This design was run with a modified .lib file in place of the original IHP SG13G2 PDK's. Gate delays, capacitances and power were changed (see the excerpt below), so these are not the results of the original IHP SG13G2. The PDK's .lef, .gds and wire RC files are unchanged.

## src/rtl/pipe_pkg.sv

```systemverilog
// Shared definitions for the two-entry skid pipeline stage.
// Holds the occupancy encoding, default widths and control-bit field offsets.
// Also provides the saturating increment used by the stall counter.
package pipe_pkg;

  // Occupancy encoding; the numeric value is exported directly as occupancy.
  typedef enum logic [1:0] {
    ST_EMPTY = 2'd0,
    ST_ONE   = 2'd1,
    ST_FULL  = 2'd2
  } state_e;

  // Default widths.
  localparam int CTRL_W_DEF  = 10;
  localparam int DATA_W_DEF  = 16;
  localparam int REGID_W_DEF = 3;

  // Bit offsets of the control fields inside the ctrl bundle.
  // Bits above CTRL_ZERO are spare and are carried through untouched.
  localparam int CTRL_WSPEC    = 0;
  localparam int CTRL_MEM2REG  = 1;
  localparam int CTRL_REGWRITE = 2;
  localparam int CTRL_MEMREAD  = 3;
  localparam int CTRL_MEMWRITE = 4;
  localparam int CTRL_BRANCH   = 5;
  localparam int CTRL_ZERO     = 6;

  // Stall counter width and ceiling.
  localparam int          STALL_W   = 16;
  localparam logic [15:0] STALL_MAX = 16'hFFFF;

  // Increment that sticks at the ceiling instead of wrapping.
  function automatic logic [15:0] sat_inc(input logic [15:0] v);
    return (v == STALL_MAX) ? v : v + 16'd1;
  endfunction

endpackage

```

## src/rtl/pipe_slot.sv

```systemverilog
// Payload register with load enable and synchronous clear.
// Latency: 1 cycle from ld_i to q_o.
// No flow control of its own; the owner decides when to load.
module pipe_slot #(
  parameter int W = 8
) (
  input  logic         clk_i,
  input  logic         clr_i,
  input  logic         ld_i,
  input  logic [W-1:0] d_i,
  output logic [W-1:0] q_o
);

  logic [W-1:0] q_q;

  // Clear has priority over load; otherwise hold.
  always_ff @(posedge clk_i) begin
    if (clr_i) begin
      q_q <= '0;
    end else if (ld_i) begin
      q_q <= d_i;
    end
  end

  assign q_o = q_q;

endmodule

```

## src/rtl/pipe_stage_skid.sv

```systemverilog
// Two-entry pipeline register (MAIN + SKID) between pipeline stages, with flush.
// Latency: 1 cycle from accept to out_valid; sustains one instruction per cycle.
// in_ready is a registered (state != FULL); no combinational path from out_ready.
module pipe_stage_skid
  import pipe_pkg::*;
#(
  parameter int CTRL_W  = CTRL_W_DEF,
  parameter int DATA_W  = DATA_W_DEF,
  parameter int REGID_W = REGID_W_DEF
) (
  input  logic               CLK,
  input  logic               RST,
  input  logic               in_valid,
  output logic               in_ready,
  input  logic [CTRL_W-1:0]  in_ctrl,
  input  logic [DATA_W-1:0]  in_pc,
  input  logic [DATA_W-1:0]  in_alu,
  input  logic [DATA_W-1:0]  in_wdata,
  input  logic [REGID_W-1:0] in_regid,
  input  logic               flush,
  output logic               out_valid,
  input  logic               out_ready,
  output logic [CTRL_W-1:0]  out_ctrl,
  output logic [DATA_W-1:0]  out_pc,
  output logic [DATA_W-1:0]  out_alu,
  output logic [DATA_W-1:0]  out_wdata,
  output logic [REGID_W-1:0] out_regid,
  output logic [1:0]         occupancy,
  output logic [15:0]        stall_cycles
);

  localparam int PAY_W = CTRL_W + 3 * DATA_W + REGID_W;

  state_e              state_q, state_d;
  logic                in_rdy_q;
  logic [STALL_W-1:0]  stall_q, stall_d;

  logic                in_fire, out_fire;
  logic                main_ld, skid_ld, main_from_skid;
  logic [PAY_W-1:0]    pay_in, main_d, main_q, skid_q;

  assign pay_in   = {in_ctrl, in_pc, in_alu, in_wdata, in_regid};
  assign in_fire  = in_valid & in_rdy_q;
  assign out_fire = out_valid & out_ready;

  // State register, registered in_ready and saturating stall counter.
  always_ff @(posedge CLK) begin
    if (RST) begin
      state_q  <= ST_EMPTY;
      in_rdy_q <= 1'b1;
      stall_q  <= '0;
    end else begin
      state_q  <= state_d;
      in_rdy_q <= (state_d != ST_FULL);
      stall_q  <= stall_d;
    end
  end

  // Next occupancy; flush squashes everything, including this cycle's input.
  always_comb begin
    state_d = state_q;
    if (flush) begin
      state_d = ST_EMPTY;
    end else begin
      case (state_q)
        ST_EMPTY: if (in_fire) state_d = ST_ONE;
        ST_ONE: begin
          if (in_fire && !out_fire)      state_d = ST_FULL;
          else if (!in_fire && out_fire) state_d = ST_EMPTY;
        end
        ST_FULL:  if (out_fire) state_d = ST_ONE;
        default:  state_d = ST_EMPTY;
      endcase
    end
  end

  // Slot load strobes and the MAIN input select.
  always_comb begin
    main_ld        = 1'b0;
    skid_ld        = 1'b0;
    main_from_skid = 1'b0;
    if (!flush) begin
      case (state_q)
        ST_EMPTY: main_ld = in_fire;
        ST_ONE: begin
          main_ld = in_fire & out_fire;
          skid_ld = in_fire & ~out_fire;
        end
        ST_FULL: begin
          main_ld        = out_fire;
          main_from_skid = 1'b1;
        end
        default: ;
      endcase
    end
  end

  // Stall counter counts every offered-but-refused cycle, flush or not.
  always_comb begin
    stall_d = stall_q;
    if (in_valid && !in_rdy_q) begin
      stall_d = sat_inc(stall_q);
    end
  end

  assign main_d = main_from_skid ? skid_q : pay_in;

  pipe_slot #(.W(PAY_W)) u_main (
    .clk_i (CLK),
    .clr_i (RST),
    .ld_i  (main_ld),
    .d_i   (main_d),
    .q_o   (main_q)
  );

  pipe_slot #(.W(PAY_W)) u_skid (
    .clk_i (CLK),
    .clr_i (RST),
    .ld_i  (skid_ld),
    .d_i   (pay_in),
    .q_o   (skid_q)
  );

  // Outputs; ctrl is forced to zero on bubbles so downstream sees a NOP.
  always_comb begin
    in_ready     = in_rdy_q;
    out_valid    = (state_q != ST_EMPTY);
    occupancy    = state_q;
    stall_cycles = stall_q;
    {out_ctrl, out_pc, out_alu, out_wdata, out_regid} = main_q;
    if (!out_valid) begin
      out_ctrl = '0;
    end
  end

endmodule

```

## config.mk

```make
export PLATFORM = ihp-sg13g2
export DESIGN_NAME = pipe_stage_skid
export DESIGN_NICKNAME = d
export VERILOG_FILES = /design/src/rtl/pipe_pkg.sv /design/src/rtl/pipe_slot.sv /design/src/rtl/pipe_stage_skid.sv
export SDC_FILE = /design/constraint.sdc
export NUM_CORES = 1
export LEC_CHECK = 0
export BUFFER_PORTS_ARGS = -buffer_cell sg13g2_buf_1
export CORE_MARGIN = 20
export CORE_UTILIZATION = 50
export CTS_BUF_LIST = sg13g2_buf_8
export DETAILED_ROUTE_END_ITERATION = 10
export GPL_ROUTABILITY_DRIVEN = 0
export LIB_FILES = /design/modified/sg13g2_stdcell_typ_1p20V_25C.lib
export PLACE_DENSITY = 0.74
export RECOVER_POWER = 25
export SLEW_MARGIN = 30
export SYNTH_ARGS = -nofsm -noshare
export SYNTH_HDL_FRONTEND = slang
export SYNTH_SLANG_ARGS = --single-unit
```

## constraint.sdc

```tcl
create_clock -name CLK -period 2.6 [get_ports CLK]
set_input_delay 0.13 -clock CLK [delete_from_list [all_inputs] [get_ports CLK]]
set_output_delay 0.13 -clock CLK [all_outputs]
set_load 0.03 [all_outputs]
```

## ihp-sg13g2_excerpts/config.mk

```make
# Some lines of ihp-sg13g2/config.mk
# A value set with ?= is a default, which the design's own settings replace.
export DONT_USE_CELLS += \
sg13g2_lgcp_1 \
sg13g2_sighold \
sg13g2_slgcp_1 \
sg13g2_dfrbp_2
export CORE_MARGIN ?= 17.5
export PLACE_DENSITY ?= 0.65
export MIN_ROUTING_LAYER    ?= Metal2
export MAX_ROUTING_LAYER    ?= Metal5
```

## ihp-sg13g2_excerpts/tech.lef

```lef
# Some lines of ihp-sg13g2/lef/sg13g2_tech.lef
LAYER Metal2
  TYPE ROUTING ;
  DIRECTION VERTICAL ;
  PITCH 0.48 ;
  WIDTH 0.20 ;
END Metal2
LAYER Metal3
  TYPE ROUTING ;
  DIRECTION HORIZONTAL ;
  PITCH 0.42 ;
  WIDTH 0.20 ;
END Metal3
LAYER Metal4
  TYPE ROUTING ;
  DIRECTION VERTICAL ;
  PITCH 0.48 ;
  WIDTH 0.20 ;
END Metal4
LAYER Metal5
  TYPE ROUTING ;
  DIRECTION HORIZONTAL ;
  PITCH 0.42 ;
  WIDTH 0.20 ;
END Metal5
# Some lines of ihp-sg13g2/lef/sg13g2_stdcell.lef
SITE CoreSite
  CLASS CORE ;
  SIZE 0.48 BY 3.78 ;
END CoreSite
```

## ihp-sg13g2_excerpts/setRC.tcl

```tcl
# Some lines of ihp-sg13g2/setRC.tcl
# kohm/um and pF/um, for estimates until the routed wires are extracted.
set_layer_rc -layer Metal2 -resistance 2.53519E-03 -capacitance 1.69121E-04
set_layer_rc -layer Metal3 -resistance 1.54329E-03 -capacitance 1.82832E-04
set_layer_rc -layer Metal4 -resistance 6.31424E-04 -capacitance 1.66454E-04
set_layer_rc -layer Metal5 -resistance 6.84051E-04 -capacitance 8.57431E-05
set_wire_rc -signal -resistance 2.07259E-03 -capacitance 1.73072E-04
set_wire_rc -clock -resistance 2.48603E-03 -capacitance 1.44812E-04
```

## ihp-sg13g2_excerpts/modified/cells.lib

```liberty
/* modified .lib: these are not the original PDK's values */
/* An excerpt, not the whole library; the values are the modified ones that the flow read. Cells:
   for some kinds of gate, the type with the most total area after synthesis of the first run. Some
   cells of the worst setup path after synthesis of the first run are included. Some of that path's
   arcs have their delay table, with only the index points near the path's slews and loads. Of an
   arc's conditions, only those that set its delay on the path are kept. Further tables are
   examples, with their first few index points only. Other cells, attributes and tables are omitted.
   */
/* /design/modified/sg13g2_stdcell_typ_1p20V_25C.lib (modified) */
library (sg13g2_stdcell_typ_1p20V_25C) {
  delay_model : table_lookup;
  capacitive_load_unit (1,pf);
  leakage_power_unit : "1pW";
  time_unit : "1ns";
  voltage_unit : "1V";
  nom_voltage : 1.2;
  power_lut_template (POWER_7x7ds1) {
    variable_1 : input_transition_time;
    variable_2 : total_output_net_capacitance;
  }
  lu_table_template (TIMING_DELAY_7x7ds1) {
    variable_1 : input_net_transition;
    variable_2 : total_output_net_capacitance;
  }
  power_lut_template (passive_POWER_7x1ds1) {
    variable_1 : input_transition_time;
  }
  cell (sg13g2_a221oi_1) {
    area : 14.5152;
    cell_leakage_power : 203.634;
    pin (Y) {
      direction : "output";
      function : "!((A1*A2)+(B1*B2)+C1)";
      timing () {
        related_pin : "A1";
        timing_sense : negative_unate;
        timing_type : combinational;
        cell_rise (TIMING_DELAY_7x7ds1) {
          index_1 ("0.0186, 0.0966");
          index_2 ("0.001, 0.0234");
          values ( \
            "0.104654, 0.301203", \
            "0.132434, 0.331044" \
          );
        }
      }
      internal_power () {
        related_pin : "C1";
        rise_power (POWER_7x7ds1) {
          index_1 ("0.0186, 0.0966, 0.174");
          index_2 ("0.001, 0.0234, 0.039");
          values ( \
            "0.00402171, 0.00435891, 0.00436003", \
            "0.00386709, 0.00410101, 0.00413834", \
            "0.00401234, 0.00410636, 0.00407412" \
          );
        }
      }
    }
    pin (A1) {
      direction : "input";
      capacitance : 0.00308521;
    }
    pin (A2) {
      direction : "input";
      capacitance : 0.00312257;
    }
    pin (B1) {
      direction : "input";
      capacitance : 0.00304151;
    }
    pin (B2) {
      direction : "input";
      capacitance : 0.00314141;
    }
    pin (C1) {
      direction : "input";
      capacitance : 0.00297014;
    }
  }
  cell (sg13g2_and4_1) {
    area : 14.5152;
    cell_leakage_power : 161.024;
    pin (X) {
      direction : "output";
      function : "(A*B*C*D)";
      timing () {
        related_pin : "A";
        timing_sense : positive_unate;
        timing_type : combinational;
        cell_rise (TIMING_DELAY_7x7ds1) {
          index_1 ("0.0186, 0.0966");
          index_2 ("0.001, 0.0234");
          values ( \
            "0.151331, 0.261545", \
            "0.191334, 0.302459" \
          );
        }
      }
    }
    pin (A) {
      direction : "input";
      capacitance : 0.00248826;
    }
    pin (B) {
      direction : "input";
      capacitance : 0.00262058;
    }
    pin (C) {
      direction : "input";
      capacitance : 0.00261575;
    }
    pin (D) {
      direction : "input";
      capacitance : 0.00262411;
    }
  }
  cell (sg13g2_buf_1) {
    area : 7.2576;
    cell_leakage_power : 146.722;
    pin (X) {
      direction : "output";
      function : "A";
    }
    pin (A) {
      direction : "input";
      capacitance : 0.00262553;
    }
  }
  cell (sg13g2_buf_2) {
    area : 9.072;
    pin (X) {
      direction : "output";
      function : "A";
      timing () {
        related_pin : "A";
        timing_sense : positive_unate;
        timing_type : combinational;
        cell_fall (TIMING_DELAY_7x7ds1) {
          index_1 ("0.0186, 0.0966");
          index_2 ("0.001, 0.0468");
          values ( \
            "0.0470067, 0.0943774", \
            "0.0749431, 0.123315" \
          );
        }
      }
    }
    pin (A) {
      direction : "input";
      capacitance : 0.00303834;
    }
  }
  cell (sg13g2_dfrbpq_1) {
    area : 48.9888;
    cell_leakage_power : 469.675;
    pin (Q) {
      direction : "output";
      function : "IQ";
      timing () {
        related_pin : "CLK";
        timing_sense : non_unate;
        timing_type : rising_edge;
        cell_rise (TIMING_DELAY_7x7ds1) {
          index_1 ("0.0186, 0.0966");
          index_2 ("0.001, 0.0234, 0.039");
          values ( \
            "0.206332, 0.292454, 0.349631", \
            "0.255926, 0.342807, 0.400137" \
          );
        }
      }
    }
    pin (CLK) {
      direction : "input";
      capacitance : 0.00232653;
      internal_power () {
        rise_power (passive_POWER_7x1ds1) {
          index_1 ("0.0186, 0.0966");
          values ( \
            "0.0145818, 0.0140719" \
          );
        }
      }
    }
    pin (D) {
      direction : "input";
      capacitance : 0.00119248;
    }
    pin (RESET_B) {
      direction : "input";
      capacitance : 0.00427279;
    }
    ff (IQ,IQN) {
      clear : "RESET_B'";
      clocked_on : "CLK";
      next_state : "D";
    }
  }
  cell (sg13g2_inv_1) {
    area : 5.4432;
    cell_leakage_power : 59.223;
    pin (Y) {
      direction : "output";
      function : "!(A)";
      timing () {
        related_pin : "A";
        timing_sense : negative_unate;
        timing_type : combinational;
        cell_rise (TIMING_DELAY_7x7ds1) {
          index_1 ("0.0186, 0.0966, 0.174");
          index_2 ("0.001, 0.0234");
          values ( \
            "0.0172743, 0.0713134", \
            "0.0334601, 0.106998", \
            "0.0415458, 0.135265" \
          );
        }
      }
    }
    pin (A) {
      direction : "input";
      capacitance : 0.00217926;
    }
  }
  cell (sg13g2_mux2_1) {
    area : 18.144;
    cell_leakage_power : 315.314;
    pin (X) {
      direction : "output";
      function : "(!S*A0)+(S*A1)";
      timing () {
        related_pin : "S";
        timing_sense : negative_unate;
        timing_type : combinational;
        when : "(A0 * !A1)";
        cell_fall (TIMING_DELAY_7x7ds1) {
          index_1 ("0.0966, 0.174, 0.3294");
          index_2 ("0.001, 0.0234");
          values ( \
            "0.21843, 0.302256", \
            "0.245448, 0.329124", \
            "0.284203, 0.367999" \
          );
        }
      }
      internal_power () {
        related_pin : "S";
        rise_power (POWER_7x7ds1) {
          index_1 ("0.0186, 0.0966, 0.174");
          index_2 ("0.001, 0.0234, 0.039");
          values ( \
            "0.00934907, 0.00974109, 0.00976942", \
            "0.00925499, 0.00962713, 0.00968728", \
            "0.00922286, 0.00952207, 0.00958552" \
          );
        }
      }
    }
    pin (A0) {
      direction : "input";
      capacitance : 0.00286397;
    }
    pin (A1) {
      direction : "input";
      capacitance : 0.00297115;
    }
    pin (S) {
      direction : "input";
      capacitance : 0.00520182;
    }
  }
  cell (sg13g2_nand2_1) {
    area : 7.2576;
    pin (Y) {
      direction : "output";
      function : "!(A*B)";
      timing () {
        related_pin : "A";
        timing_sense : negative_unate;
        timing_type : combinational;
        cell_fall (TIMING_DELAY_7x7ds1) {
          index_1 ("0.174, 0.3294");
          index_2 ("0.001, 0.0234, 0.039");
          values ( \
            "0.0460409, 0.140839, 0.189133", \
            "0.0583338, 0.180009, 0.236664" \
          );
        }
      }
    }
    pin (A) {
      direction : "input";
      capacitance : 0.00288593;
    }
    pin (B) {
      direction : "input";
      capacitance : 0.00297812;
    }
  }
  cell (sg13g2_nand2b_1) {
    area : 9.072;
    cell_leakage_power : 110.611;
    pin (Y) {
      direction : "output";
      function : "!(!A_N*B)";
    }
    pin (A_N) {
      direction : "input";
      capacitance : 0.00224218;
    }
    pin (B) {
      direction : "input";
      capacitance : 0.00302537;
    }
  }
  cell (sg13g2_nor2_1) {
    area : 7.2576;
    cell_leakage_power : 128.531;
    pin (Y) {
      direction : "output";
      function : "!(A+B)";
    }
    pin (A) {
      direction : "input";
      capacitance : 0.00264539;
    }
    pin (B) {
      direction : "input";
      capacitance : 0.00253958;
    }
  }
  cell (sg13g2_nor4_2) {
    area : 21.7728;
    pin (Y) {
      direction : "output";
      function : "!(A+B+C+D)";
      timing () {
        related_pin : "C";
        timing_sense : negative_unate;
        timing_type : combinational;
        cell_rise (TIMING_DELAY_7x7ds1) {
          index_1 ("0.0186, 0.0966");
          index_2 ("0.001, 0.0468");
          values ( \
            "0.0841704, 0.337186", \
            "0.105952, 0.361219" \
          );
        }
      }
    }
    pin (A) {
      direction : "input";
      capacitance : 0.00501023;
    }
    pin (B) {
      direction : "input";
      capacitance : 0.00497393;
    }
    pin (C) {
      direction : "input";
      capacitance : 0.00493469;
    }
    pin (D) {
      direction : "input";
      capacitance : 0.00481455;
    }
  }
  cell (sg13g2_o21ai_1) {
    area : 9.072;
    cell_leakage_power : 115.242;
    pin (Y) {
      direction : "output";
      function : "!((A1+A2)*B1)";
      timing () {
        related_pin : "A1";
        timing_sense : negative_unate;
        timing_type : combinational;
        cell_rise (TIMING_DELAY_7x7ds1) {
          index_1 ("0.0186, 0.0966");
          index_2 ("0.001, 0.0234, 0.039");
          values ( \
            "0.0688467, 0.230336, 0.340914", \
            "0.0982087, 0.263713, 0.374582" \
          );
        }
      }
    }
    pin (A1) {
      direction : "input";
      capacitance : 0.00354013;
    }
    pin (A2) {
      direction : "input";
      capacitance : 0.00350763;
    }
    pin (B1) {
      direction : "input";
      capacitance : 0.00337011;
    }
  }
  cell (sg13g2_or4_1) {
    area : 14.5152;
    cell_leakage_power : 186.163;
    pin (X) {
      direction : "output";
      function : "(A+B+C+D)";
      timing () {
        related_pin : "B";
        timing_sense : positive_unate;
        timing_type : combinational;
        cell_fall (TIMING_DELAY_7x7ds1) {
          index_1 ("0.0966, 0.174");
          index_2 ("0.001, 0.0234, 0.039");
          values ( \
            "0.184987, 0.262497, 0.29936", \
            "0.202615, 0.280668, 0.317739" \
          );
        }
      }
    }
    pin (A) {
      direction : "input";
      capacitance : 0.00266549;
    }
    pin (B) {
      direction : "input";
      capacitance : 0.00257206;
    }
    pin (C) {
      direction : "input";
      capacitance : 0.00253832;
    }
    pin (D) {
      direction : "input";
      capacitance : 0.00245376;
    }
  }
  cell (sg13g2_tiehi) {
    area : 7.2576;
    cell_leakage_power : 60.9694;
    pin (L_HI) {
      direction : "output";
      function : "1";
    }
  }
}
```

(results with the modified .lib)
# Word-level counts from Yosys, hierarchy flattened
# Index checks and enable logic that the tools add are counted.
# op_classes
addsub	1
mul	0
n_div	0
order_cmp	0
n_eq_ne	4
n_shift	0
muxes	14
bitwise_logic	6
n_reduce_logical	9
# ops
op	n
$mux 61	1
$add 16x1->16 const B	1
$eq 16x16->1 const B	1
$mux 10	1
$mux 2	5
$pmux 2 s3	1
$mux 1	5
$and 1x1->1	4
$logic_and 1x1->1	3
$logic_not 1->1	3
$pmux 1 s3	1
$eq 2x1->1 const B	1
$eq 2x2->1 const B	1
$logic_not 2->1	1
$ne 2x2->1 const B	1
$not 1->1	2
$reduce_and 2->1	1
$reduce_bool 2->1	1
# word_totals
register_bits	141
latch_bits	0
ram_bits	0
romBits	0
in_bits	66
output_inout_bits	81
wordCells	39
mem_count	0

# Logic depth before layout (Yosys ltp)
# Gate-level depths: netlist of the first run.
# depth
depth_word	8
mapped_depth	7
depth_no_buf	4

# By module
# From an unflattened synthesis of the first run, not the netlist that was laid out.
# unflattened
cells_unflattened	737
hier_area_um2	13203.4
# by_module_without_submodules
module	n_inst	cells_each	area_per_inst_um2
pipe_slot	2	265	4984.2
pipe_stage_skid	1	207	3235.0

# Least setup slack after synthesis of the first run
# OpenSTA, ideal clock, no wires.
# synth_timing
path_type	reg2reg
startpoint	register stall_q[1] (netlist: stall_cycles[1])
endpoint	register stall_q[12] (netlist: stall_cycles[12])
t_arrival_ns	1.108
required_ns	2.435
setup_slack_ns	1.327
stages_incl_launch_ff	6
n_path_buf	1
period_less_slack_ns	1.273
path_cell_list	dfrbpq_1 nand2_1 or4_1 buf_2 nor4_2 mux2_1
# synth_via
elab_chain_cells	3
elab_cells_between_ends	4
cone_classes	add/sub (1); eq/ne (1); bitwise (1); reduce/logical (1)
# synth_lines
element	line	source
start: declaration	pipe_stage_skid.sv:36	logic [STALL_W-1:0] stall_q, stall_d;
start signal: assignment	pipe_stage_skid.sv:55	stall_q <= stall_d;
branches (longest 3 deep; another with $add 16x1->16)	--	
# Several ways; the timed one is not identified.
# A chain may end at the register's enable or synchronous reset.

# Final worst setup path of the first run
# layout_timing
startpoint	register state_q[0] (netlist: occupancy[0])
endpoint	register u_main.q_q[59] (netlist: u_main.q_o[59])
# layout_via
elab_chain_cells	5
elab_cells_between_ends	11
cone_classes	eq/ne (2); mux (5); bitwise (2); reduce/logical (2)
# layout_lines
element	line	source
start: declaration	pipe_stage_skid.sv:34	state_e state_q, state_d;
start signal: assignment	pipe_stage_skid.sv:53	state_q <= state_d;
$reduce_bool 2->1	pipe_stage_skid.sv:127	out_valid = (state_q != ST_EMPTY);
$and 1x1->1	pipe_stage_skid.sv:44	assign out_fire = out_valid & out_ready;
$and 1x1->1	pipe_stage_skid.sv:86	main_ld = in_fire & out_fire;
$pmux 1 s3	pipe_stage_skid.sv:83	case (state_q)
$mux 1	pipe_stage_skid.sv:82	if (!flush) begin
end signal: assignment	pipe_slot.sv:21	q_q <= d_i;
end: declaration	pipe_slot.sv:14	logic [W-1:0] q_q;
# Parallel ways exist; a longest one is shown, timed or not.

# Cells and area after synthesis of the first run, for the excerpt's cell types
# synth_cells_by_type
cell	n	total_area_um2
dfrbpq_1	141	6907.4
mux2_1	69	1251.9
a221oi_1	61	885.4
buf_1	89	645.9
nor2_1	87	631.4
nand2b_1	64	580.6
nand2_1	68	493.5
inv_1	71	386.5
buf_2	25	226.8
nor4_2	3	65.3
o21ai_1	6	54.4
or4_1	2	29.0
and4_1	1	14.5
tiehi	1	7.3
types not in the excerpt (14)	107	1019.7
total	795	13199.7

# Worst setup path after synthesis of the first run, arc by arc
# OpenSTA, ideal clock, no wires.
# synth_launch
path_type	reg2reg
launch_clock_arrival_ns	0.0000
# synth_arcs
cell	arc	edges	in_slew_ns	output_load_pF	arc_delay_ns	t_out_ns
dfrbpq_1	CLK->Q	rise->rise	0.0000	0.0387	0.3364	0.3364
nand2_1	A->Y	rise->fall	0.2168	0.0278	0.1660	0.5023
or4_1	B->X	fall->fall	0.1363	0.0030	0.2009	0.7032
buf_2	A->X	fall->fall	0.0379	0.0195	0.0732	0.7764
nor4_2	C->Y	fall->rise	0.0331	0.0052	0.1118	0.8882
mux2_1	S->X	rise->fall	0.0995	0.0012	0.2202	1.1084
# synth_path_end
t_arrival_ns	1.1084
required_ns	2.4355
setup_slack_ns	1.3271

(results with the modified .lib)
==> results of run 1 <==
==> logic make-up (layout without fill, tap and decap cells) <==
family	after synthesis	in the layout	share of synthesized area, %
compound gates	139	139	12.1
buf+inv	186	362	9.65
flops	141	141	52.3
mux	69	69	9.48
other cells	1	141	0.0550
simple gates	259	259	16.4
==> worst max-delay path by stage <==
stage,from,end,slack [ps],cells past startpoint
final,occupancy[0],u_main.q_o[59],1090,7
after detailed placement,occupancy[0],u_main.q_o[59],1100,7
after floorplan,stall_cycles[1],stall_cycles[12],1330,5
after global routing,occupancy[0],u_main.q_o[6],970,7
after global placement,occupancy[0],u_main.q_o[1],1170,7
after CTS,occupancy[0],u_main.q_o[59],1070,7
==> per-stage QoR <==
stage,cells,hold slack [ps]
6_report,1111,57.9
5_1_grt,1111,33.1
4_1_cts,1111,39.3
3_5_place_dp,1049,295
3_3_place_gp,1049,294
2_1_floorplan,935,200
==> where the power goes <==
| group | switching, uW | internal (uW) |
|---|---|---|
| Combinational | 216 | 112 |
| Sequential | 20.0 | 4010 |
| Clock | 697 | 1330 |
==> critical path, stage by stage (launching register included) <==
cell and delay [ps]:
dfrbpq_1 280, nand2b_1 130, buf_1 150, buf_1 170, buf_1 190, mux2_1 250, nor2_1 70, a221oi_1 80
==> registers in the layout (all words and copies together), names as in the netlist <==
signal        cells
u_main.q_o       61
u_skid.q_o       61
stall_cycles     16
occupancy         2
in_ready          1
==> area by class of cell <==
| class | count | share of cell area, % |
|---|---|---|
| repair buffers | 229 | 10.2 |
| clock buffers | 49 | 7.13 |
| flip-flops and latches | 141 | 42.6 |
| multi-input cells | 467 | 30.9 |
| inverters | 71 | 2.38 |
| clock inverters | 13 | 0.436 |
| tie cells | 141 | 6.31 |
==> cell usage in the layout (no fill, tap or decap), types with 2 or more instances in the layout <==
cell      synthesis  final
a21oi_1          70     70
a221oi_1         61     61
buf_1            89    229
buf_8             0     49
dfrbpq_1        141    141
inv_1            71     84
mux2_1           69     69
nand2_1          68     68
nand2b_1         64     64
nand3_1           5      5
nand3b_1          2      2
nand4_1           3      3
nor2_1           87     87
nor2b_1           6      6
nor3_1            8      8
nor4_1            6      6
nor4_2            3      3
o21ai_1           6      6
or4_1             2      2
tiehi             1    141
==> metal layers <==
metal	global-route usage, %	vias to the layer above	wire (um)
Metal4	0.0322	0	577
Metal3	12.7	114	10700
Metal1	-	3230	-
Metal5	0	-	0
Metal2	21.7	2607	13800
==> results.py, run 1 <==
metrics = {
    "routing": {
        "wl_mm": 25.1,
        "vias_per_cell": 5.36,
        "firstDrtPassIters": 4,
        "via_count": 5951,
        "drt-initial-drc-count": 346,
        "ant_nets": 0,
        "drc": 0,
        "wl_per_cell_um": 22.5,
    },
    "clock_network": {
        "ctsLongestPathBuffers": 3,
        "htreeDepth": 5,
        "cts-buffers-inserted": 49,
        "cts.sinks": 141,
        "clk_latency_ps": 230,
        "cts_root_buf": "buf_8",
        "cts-hold-fix-buffers": 0,
        "cts_tree": "done",
        "cts_resized": 0,
        "cts.reportedPaths.clkPinSlew_ps": 20,
        "cts_setup_buffers": 0,
    },
    "status": {
        "status": "finished with violations",
        "violations": "max-fanout violations",
    },
    "logic_synthesis": {
        "synthTopCellsByArea": "dfrbpq_1 (52%), mux2_1 (9.5%), a221oi_1 (6.7%), buf_1 (4.9%), a21oi_1 (4.8%)",
        "ys_ff_latch": 141,
        "synthesis.area_sq_mm": 0.0132,
        "syn_inst": 795,
        "ys.flop_type": "dfrbpq_1",
        "synthTopCellsByCount": "dfrbpq_1 (141), buf_1 (89), nor2_1 (87)",
        "synth_top_area_share_pct": 52.3,
        "ys_warn_count": 1,
        "synth_top_area_cell": "dfrbpq_1",
        "yosysMostFrequentCell": "dfrbpq_1",
        "synth_cell_types": 28,
        "ys_seq_area_share_pct": 52.3,
        "synth.avg_cell_area_sq_um": 16.6,
    },
    "hold_path": {
        "holdPathEnd": "u_skid.q_o[28]",
        "min-delay-path-class": "primary input to flip-flop",
        "hold_start": "in_alu[9]",
        "hold_depth": 3,
    },
    "power_and_ir_drop": {
        "p_total_uw": 6380,
        "powerDensity_mw_per_mm2": 394,
        "vdd_drop_max_v": 0.00527,
        "p_leak_uw": 0.720,
    },
    "die": {
        "die_area_sq_mm": 0.0410,
        "std_cell_rows": 42,
        "initial_utilization_pct": 51.2,
        "die-width_um": 202,
        "die_h_um": 202,
        "tapCellCount": 0,
        "coreArea_sq_mm": 0.0258,
        "io_pins": 147,
    },
    "critical_path": {
        "path_max_fanout": 8,
        "reg2regPathDepth": 7,
        "cp.arrival_ps": 1560,
        "reg2reg_to": "u_main.q_o[59]",
        "cp-start-kind": "flip-flop",
        "rrSetupSlack_ps": 1090,
        "cp.required_ps": 2650,
        "worstSetupEndpointType": "flip-flop",
        "path_class": "flip-flop to flip-flop",
        "reg2reg_from": "occupancy[0]",
    },
    "timing": {
        "finalCritPeriodShare_pct": 58.0,
        "slew_headroom_pct": 89.2,
        "min_period_ps": 1510,
        "finalSetupTns_ps": 0,
        "drv_fanout": 1,
        "hold_viol_final": 0,
        "fin_ws_ps": 1090,
        "rsz0062_at_grt": "false",
        "max_freq_ghz": 0.663,
        "skew_ps": 5.17,
        "slew_violations": 0,
        "setup_violations": 0,
        "worstMarginPinSlew_ps": 271,
    },
    "place": {
        "port_buffers": 146,
        "dp_slack_ps": 1100,
        "dp_hpwl_mm": 20.0,
        "placed_area_sq_mm": 0.0150,
    },
    "global_routing": {
        "grt_overflow": 0,
        "grtUsageTotal_pct": 8.35,
        "grt_pass1_vias": 6175,
        "grt_first_pass_wirelength_mm": 39.9,
        "grt_max_degree": 17,
        "antenna_found_initial": 0,
    },
    "final_layout": {
        "multiInputGateArea_sq_mm": 0.00501,
        "layout-drive-gt1-share_pct": 4.77,
        "final-seq-area_sq_mm": 0.00691,
        "synthToLayoutAreaGrowth_pct": 22.9,
        "n_fill_cell": 1351,
        "fin_area_sq_mm": 0.0162,
        "fin_util_pct": 63.0,
        "num-nets-final": 1166,
        "diodes": 0,
    },
    "job": {
        "maxCapViolCount": 0,
    },
}
Power figures use the tool's default switching activity.
==> inputs of run 2 (changes only) <==
==> constraint.sdc (replaced) <==
create_clock -name CLK -period 1.4 [get_ports CLK]
set_input_delay 0.07 -clock CLK [delete_from_list [all_inputs] [get_ports CLK]]
set_output_delay 0.07 -clock CLK [all_outputs]
set_load 0.03 [all_outputs]
(results with the modified .lib)
==> run 2 against run 1 <==
Compared with the run above: the run still ends with max-fanout violations unresolved; sequential power increased by 86%; worst hold slack got worse by 43 ps; clock skew about the same; final cell count increased by 5.9%; register-to-register slack got worse by 1000 ps; critical path depth decreased by 1; non-clock buffer count increased by 65; first-iteration DRC count decreased by 16%; sequential cell count unchanged; critical path type unchanged; largest power group unchanged; highest routed layer is now Metal5.
==> results.py, run 2 (synthesis gave the netlist of run 1 again) <==
metrics = {
    "place": {
        "dp_hpwl_mm": 20.3,
        "dp_slack_ps": 159,
        "port_buffers": 146,
        "placed_area_sq_mm": 0.0152,
    },
    "critical_path": {
        "cp_num_cells": 6,
        "cp-startpoint": "occupancy[0]",
        "crit_end": "u_main.q_o[17]",
        "reg2reg_from": "occupancy[0]",
        "reg2regPathDepth": 6,
        "rrSetupSlack_ps": 90,
        "cp.required_ps": 1440,
        "critPathBufInv": 2,
        "path_max_fanout": 6,
        "cp.arrival_ps": 1350,
        "reg2reg_to": "u_main.q_o[17]",
        "worstSetupEndpointType": "flip-flop",
        "critPathSlowestCell": "dfrbpq_1",
        "cp-start-kind": "flip-flop",
        "path_class": "flip-flop to flip-flop",
        "path_cells": "nand2b_1 > buf_2 > buf_1 > mux2_1 > nor2_1 > a221oi_1",
        "path_delay_family": "flip-flops",
        "slowest_delay_ps": 290,
    },
    "routing": {
        "metal2_length_mm": 14.8,
        "wl_metal4_um": 703,
        "ant_nets": 0,
        "wl_per_cell_um": 22.5,
        "firstDrtPassIters": 4,
        "wl_metal3_mm": 11.0,
        "vias_per_cell": 5.29,
        "drc": 0,
        "drt-initial-drc-count": 289,
        "via_count": 6217,
        "wl_mm": 26.5,
    },
    "global_routing": {
        "grt_pass1_vias": 6568,
        "grt_first_pass_wirelength_mm": 42.0,
        "grt_max_degree": 17,
        "antenna_found_initial": 0,
        "grtUsageTotal_pct": 8.77,
        "grt_overflow": 0,
    },
    "timing": {
        "max_freq_ghz": 0.766,
        "finalSetupTns_ps": 0,
        "rsz0062_at_grt": "false",
        "finalCritPeriodShare_pct": 93.3,
        "min_period_ps": 1310,
        "slew_headroom_pct": 87.5,
        "fin_ws_ps": 93.7,
        "skew_ps": 5.24,
        "holdWs_ps": 14.7,
        "worstMarginPinSlew_ps": 313,
        "hold_viol_final": 0,
        "slew_violations": 0,
        "drv_fanout": 1,
        "setup_violations": 0,
    },
    "clock_network": {
        "cts_root_buf": "buf_8",
        "cts-buffers-inserted": 49,
        "htreeDepth": 5,
        "ctsLongestPathBuffers": 3,
        "cts_tree": "done",
        "cts.sinks": 141,
        "clk_latency_ps": 240,
        "cts_resized": 0,
        "cts.reportedPaths.clkPinSlew_ps": 20,
        "cts_setup_buffers": 0,
    },
    "power_and_ir_drop": {
        "pwr-share-seq_pct": 62.7,
        "p_leak_uw": 0.685,
        "vdd_drop_max_v": 0.00912,
        "clkPwrFrac_pct": 31.4,
        "p_switching_uw": 1740,
        "p_int_uw": 10200,
        "powerDensity_mw_per_mm2": 695,
        "p_sw_share_pct": 14.5,
        "combPwrFrac_pct": 5.9,
    },
    "final_layout": {
        "layout-drive-gt1-share_pct": 5.61,
        "final_cell_mix": "buf_1 (236), dfrbpq_1 (141), tiehi (141)",
        "num-nets-final": 1231,
        "fin_area_sq_mm": 0.0172,
        "diodes": 0,
        "final_common_cell": "buf_1",
        "synthToLayoutAreaGrowth_pct": 30.0,
    },
    "die": {
        "die-width_um": 202,
        "die_area_sq_mm": 0.0410,
        "std_cell_rows": 42,
        "coreArea_sq_mm": 0.0258,
        "die_h_um": 202,
        "tapCellCount": 0,
        "io_pins": 147,
        "initial_utilization_pct": 51.2,
    },
    "status": {
        "violations": "max-fanout violations",
        "status": "finished with violations",
    },
    "job": {
        "maxCapViolCount": 0,
    },
    "hold_path": {
        "hold_start": "in_pc[8]",
        "min-delay-path-class": "primary input to flip-flop",
    },
}
-- run 2: cell types whose count changed in the layout (fill, tap and decap cells not counted) --
cell           delta
buf_8             +2
buf_2            +10
buf_4             +1
dlygate4sd3_1    +45
buf_1             +7
-- run 2: how the worst min path moves through the flow --
stage | endpoint | slack, ps | cells past startpoint
after CTS | u_skid.q_o[11] | 0.5 | 3
after global routing | u_skid.q_o[43] | 0.7 | 3
after global placement | u_skid.q_o[32] | 230 | 3
final | u_skid.q_o[43] | 10 | 3
after floorplan | occupancy[1] | 140 | 1
after detailed placement | u_skid.q_o[8] | 240 | 3
-- run 2: layout make-up --
cell class | count | area (sq um)
fill | 1294 | 8600
tie | 141 | 1020
multi-input combinational | 467 | 5010
sequential | 141 | 6910
clock inverter | 13 | 70.8
inverter | 71 | 386
timing repair buffer | 294 | 2600
clock buffer | 49 | 1160
-- run 2: what timing repair did --
| item | CTS | global route |
|---|---|---|
| hold buffers | 44 | 1 |
| setup endpoints to repair | 0 | 1 |
| endpoints found under the hold margin | 44 | 1 |
-- run 2: power by group through the flow --
stage | logic, uW | clock network [uW] | registers, uW
5_1_grt | 779 | 3990 | 7480
3_5_place_dp | 623 | 0 | 7520
4_1_cts | 698 | 3800 | 7480
3_3_place_gp | 618 | 0 | 7520
2_1_floorplan | 442 | 0 | 7500
6_report | 702 | 3750 | 7480
-- run 2: worst min-delay path: stages --
cell and delay (ps):
buf_1 50, nand2_1 20, a21oi_1 50
-- run 2: per-layer routing --
layer	share of wire, %	GRT usage, %	up-vias
Metal3	41	13.0	95
Metal4	2.7	0.161	2
Metal2	56	23.0	2756
Metal5	0.038	0	-
Metal1	-	-	3364
-- run 2: metrics by stage --
stage	utilization [%]	total power (uW)	cells
finish	66.6	11900	1176
global route	66.6	12300	1176
CTS	66.5	12000	1175
detailed placement	59.0	8140	1069
global placement	59.0	8130	1069
floorplan	-	7950	935
==> inputs of run 3 (changes only) <==
--- a/config.mk
+++ b/config.mk
@@ -6,13 +6,15 @@
 export NUM_CORES = 1
 export LEC_CHECK = 0
 export BUFFER_PORTS_ARGS = -buffer_cell sg13g2_buf_1
+export CELL_PAD_IN_SITES_DETAIL_PLACEMENT = 1
+export CELL_PAD_IN_SITES_GLOBAL_PLACEMENT = 1
 export CORE_MARGIN = 20
-export CORE_UTILIZATION = 50
+export CORE_UTILIZATION = 45
 export CTS_BUF_LIST = sg13g2_buf_8
 export DETAILED_ROUTE_END_ITERATION = 10
 export GPL_ROUTABILITY_DRIVEN = 0
 export LIB_FILES = /design/modified/sg13g2_stdcell_typ_1p20V_25C.lib
-export PLACE_DENSITY = 0.74
+export PLACE_DENSITY_LB_ADDON = 0.1
 export RECOVER_POWER = 25
 export SLEW_MARGIN = 30
 export SYNTH_ARGS = -nofsm -noshare
(results with the modified .lib)
==> run 3 against run 2 <==
Compared with the run above: count of clock-buffer cells in the layout did not move; largest power group unchanged; fmax rose by 4.0%; die area rose by 8.9%; the run still ends with max-fanout violations unresolved; sequential share of layout area rose by 0.20 points; via count fell by 1.2%; clock skew fell by 1.5 ps; register-to-register slack improved by 50 ps; non-clock buffer count fell by 6; routed wire length rose by 8.2%; utilization fell by 6.5 points; sequential power barely moved; clock power barely moved.
==> results.py, run 3 (synthesis gave the netlist of run 1 again) <==
metrics = {
    "status": {
        "status": "finished with violations",
        "violations": "max-fanout violations",
    },
    "timing": {
        "finalCritPeriodShare_pct": 89.7,
        "rsz0062_at_grt": "false",
        "max_freq_ghz": 0.796,
        "drv_fanout": 1,
        "slew_headroom_pct": 87.5,
        "min_period_ps": 1260,
        "holdWs_ps": 9.01,
        "finalSetupTns_ps": 0,
        "slew_violations": 0,
        "skew_ps": 3.72,
        "fin_ws_ps": 144,
        "setup_violations": 0,
        "worstMarginPinSlew_ps": 312,
        "hold_viol_final": 0,
    },
    "critical_path": {
        "slowest_delay_ps": 280,
        "cp.required_ps": 1470,
        "cp-start-kind": "flip-flop",
        "path_delay_family": "simple AND/OR/NAND/NOR gates",
        "critPathBufInv": 0,
        "path_max_fanout": 6,
        "path_class": "flip-flop to flip-flop",
        "reg2regPathDepth": 4,
        "cp.arrival_ps": 1320,
        "critPathSlowestCell": "or4_1",
        "worstSetupEndpointType": "flip-flop",
        "cp_num_cells": 4,
        "path_cells": "nand4_1 > or4_1 > nor4_2 > mux2_1",
    },
    "global_routing": {
        "grt_overflow": 0,
        "grt_pass1_vias": 6825,
        "grtUsageTotal_pct": 8.70,
        "antenna_found_initial": 0,
        "grt_max_degree": 17,
        "grt_first_pass_wirelength_mm": 45.1,
    },
    "die": {
        "io_pins": 147,
        "initial_utilization_pct": 46.4,
        "coreArea_sq_mm": 0.0284,
        "die_area_sq_mm": 0.0446,
        "std_cell_rows": 44,
        "tapCellCount": 0,
        "die_h_um": 211,
        "die-width_um": 211,
    },
    "power_and_ir_drop": {
        "p_leak_uw": 0.739,
        "combPwrFrac_pct": 5.9,
        "powerDensity_mw_per_mm2": 700,
        "p_sw_share_pct": 14.8,
        "vdd_drop_max_v": 0.00600,
        "clkPwrFrac_pct": 31.6,
        "pwr-share-seq_pct": 62.6,
        "p_int_uw": 10200,
        "p_switching_uw": 1770,
    },
    "routing": {
        "firstDrtPassIters": 4,
        "drc": 0,
        "drt-initial-drc-count": 320,
        "wl_mm": 28.7,
        "ant_nets": 0,
        "via_count": 6144,
        "wl_per_cell_um": 24.5,
        "vias_per_cell": 5.25,
    },
    "place": {
        "dp_hpwl_mm": 21.9,
        "dp_slack_ps": 92.2,
        "port_buffers": 146,
    },
    "clock_network": {
        "cts.reportedPaths.clkPinSlew_ps": 20,
        "cts.sinks": 141,
        "clk_latency_ps": 230,
        "cts_tree": "done",
        "cts_root_buf": "buf_8",
        "ctsLongestPathBuffers": 3,
        "cts-buffers-inserted": 49,
        "cts_setup_buffers": 0,
        "htreeDepth": 5,
    },
    "job": {
        "maxCapViolCount": 0,
    },
    "final_layout": {
        "final_common_cell": "buf_1",
        "layout-drive-gt1-share_pct": 6.50,
        "fin_util_pct": 60.1,
        "num-nets-final": 1225,
        "diodes": 0,
        "final_cell_mix": "buf_1 (228), dfrbpq_1 (141), tiehi (141)",
        "synthToLayoutAreaGrowth_pct": 29.3,
    },
    "hold_path": {
        "hold_depth": 3,
        "min-delay-path-class": "primary input to flip-flop",
    },
}
## run 3: power groups by stage
stage               logic [uW]  clock network [uW]  registers, uW
finish                     703                3770           7480
global route               783                4050           7480
CTS                        702                3830           7480
detailed placement         635                   0           7520
global placement           630                   0           7510
floorplan                  442                   0           7500
## run 3: worst paths after layout
kind | from | endpoint | slack [ps]
min reg2reg | u_skid.q_o[56] | u_skid.q_o[56] | 350
min | in_regid[2] | u_skid.q_o[2] | 9
max reg2reg | stall_cycles[6] | stall_cycles[12] | 140
max | stall_cycles[6] | stall_cycles[12] | 140
## run 3: stage by stage
stage / instances / power, uW / instance area [sq um]
finish: 1170 / 12000 / 17100
global route: 1170 / 12300 / 17100
CTS: 1170 / 12000 / 17100
detailed placement: 1070 / 8150 / 15200
global placement: 1069 / 8140 / 15200
floorplan: 935 / 7950 / 14200
## run 3: timing repair
action / CTS / global route
hold endpoints to repair: 38 / 0
hold buffers: 38 / 0
resized for setup: 0 / 1
setup endpoints to repair: 0 / 5
## run 3: per-layer routing
layer	wire (um)	global-route usage [%]	vias up
Metal3	12300	13.4	45
Metal1	-	-	3336
Metal2	16100	22.4	2763
Metal4	269	0	0
Metal5	0	0	-
## run 3: final cells by class
cell class	instances	area (sq um)
Timing Repair Buffer	288	2510
Inverter	71	386
Sequential cell	141	6910
Clock buffer	49	1160
Clock inverter	13	70.8
Fill cell	1913	11300
Tie cell	141	1020
Multi-Input combinational cell	467	5020
## run 3: worst register-to-register path: stages (launching register included)
cell and delay, ps:
dfrbpq_1 260, nand4_1 180, or4_1 280, nor4_2 140, mux2_1 240
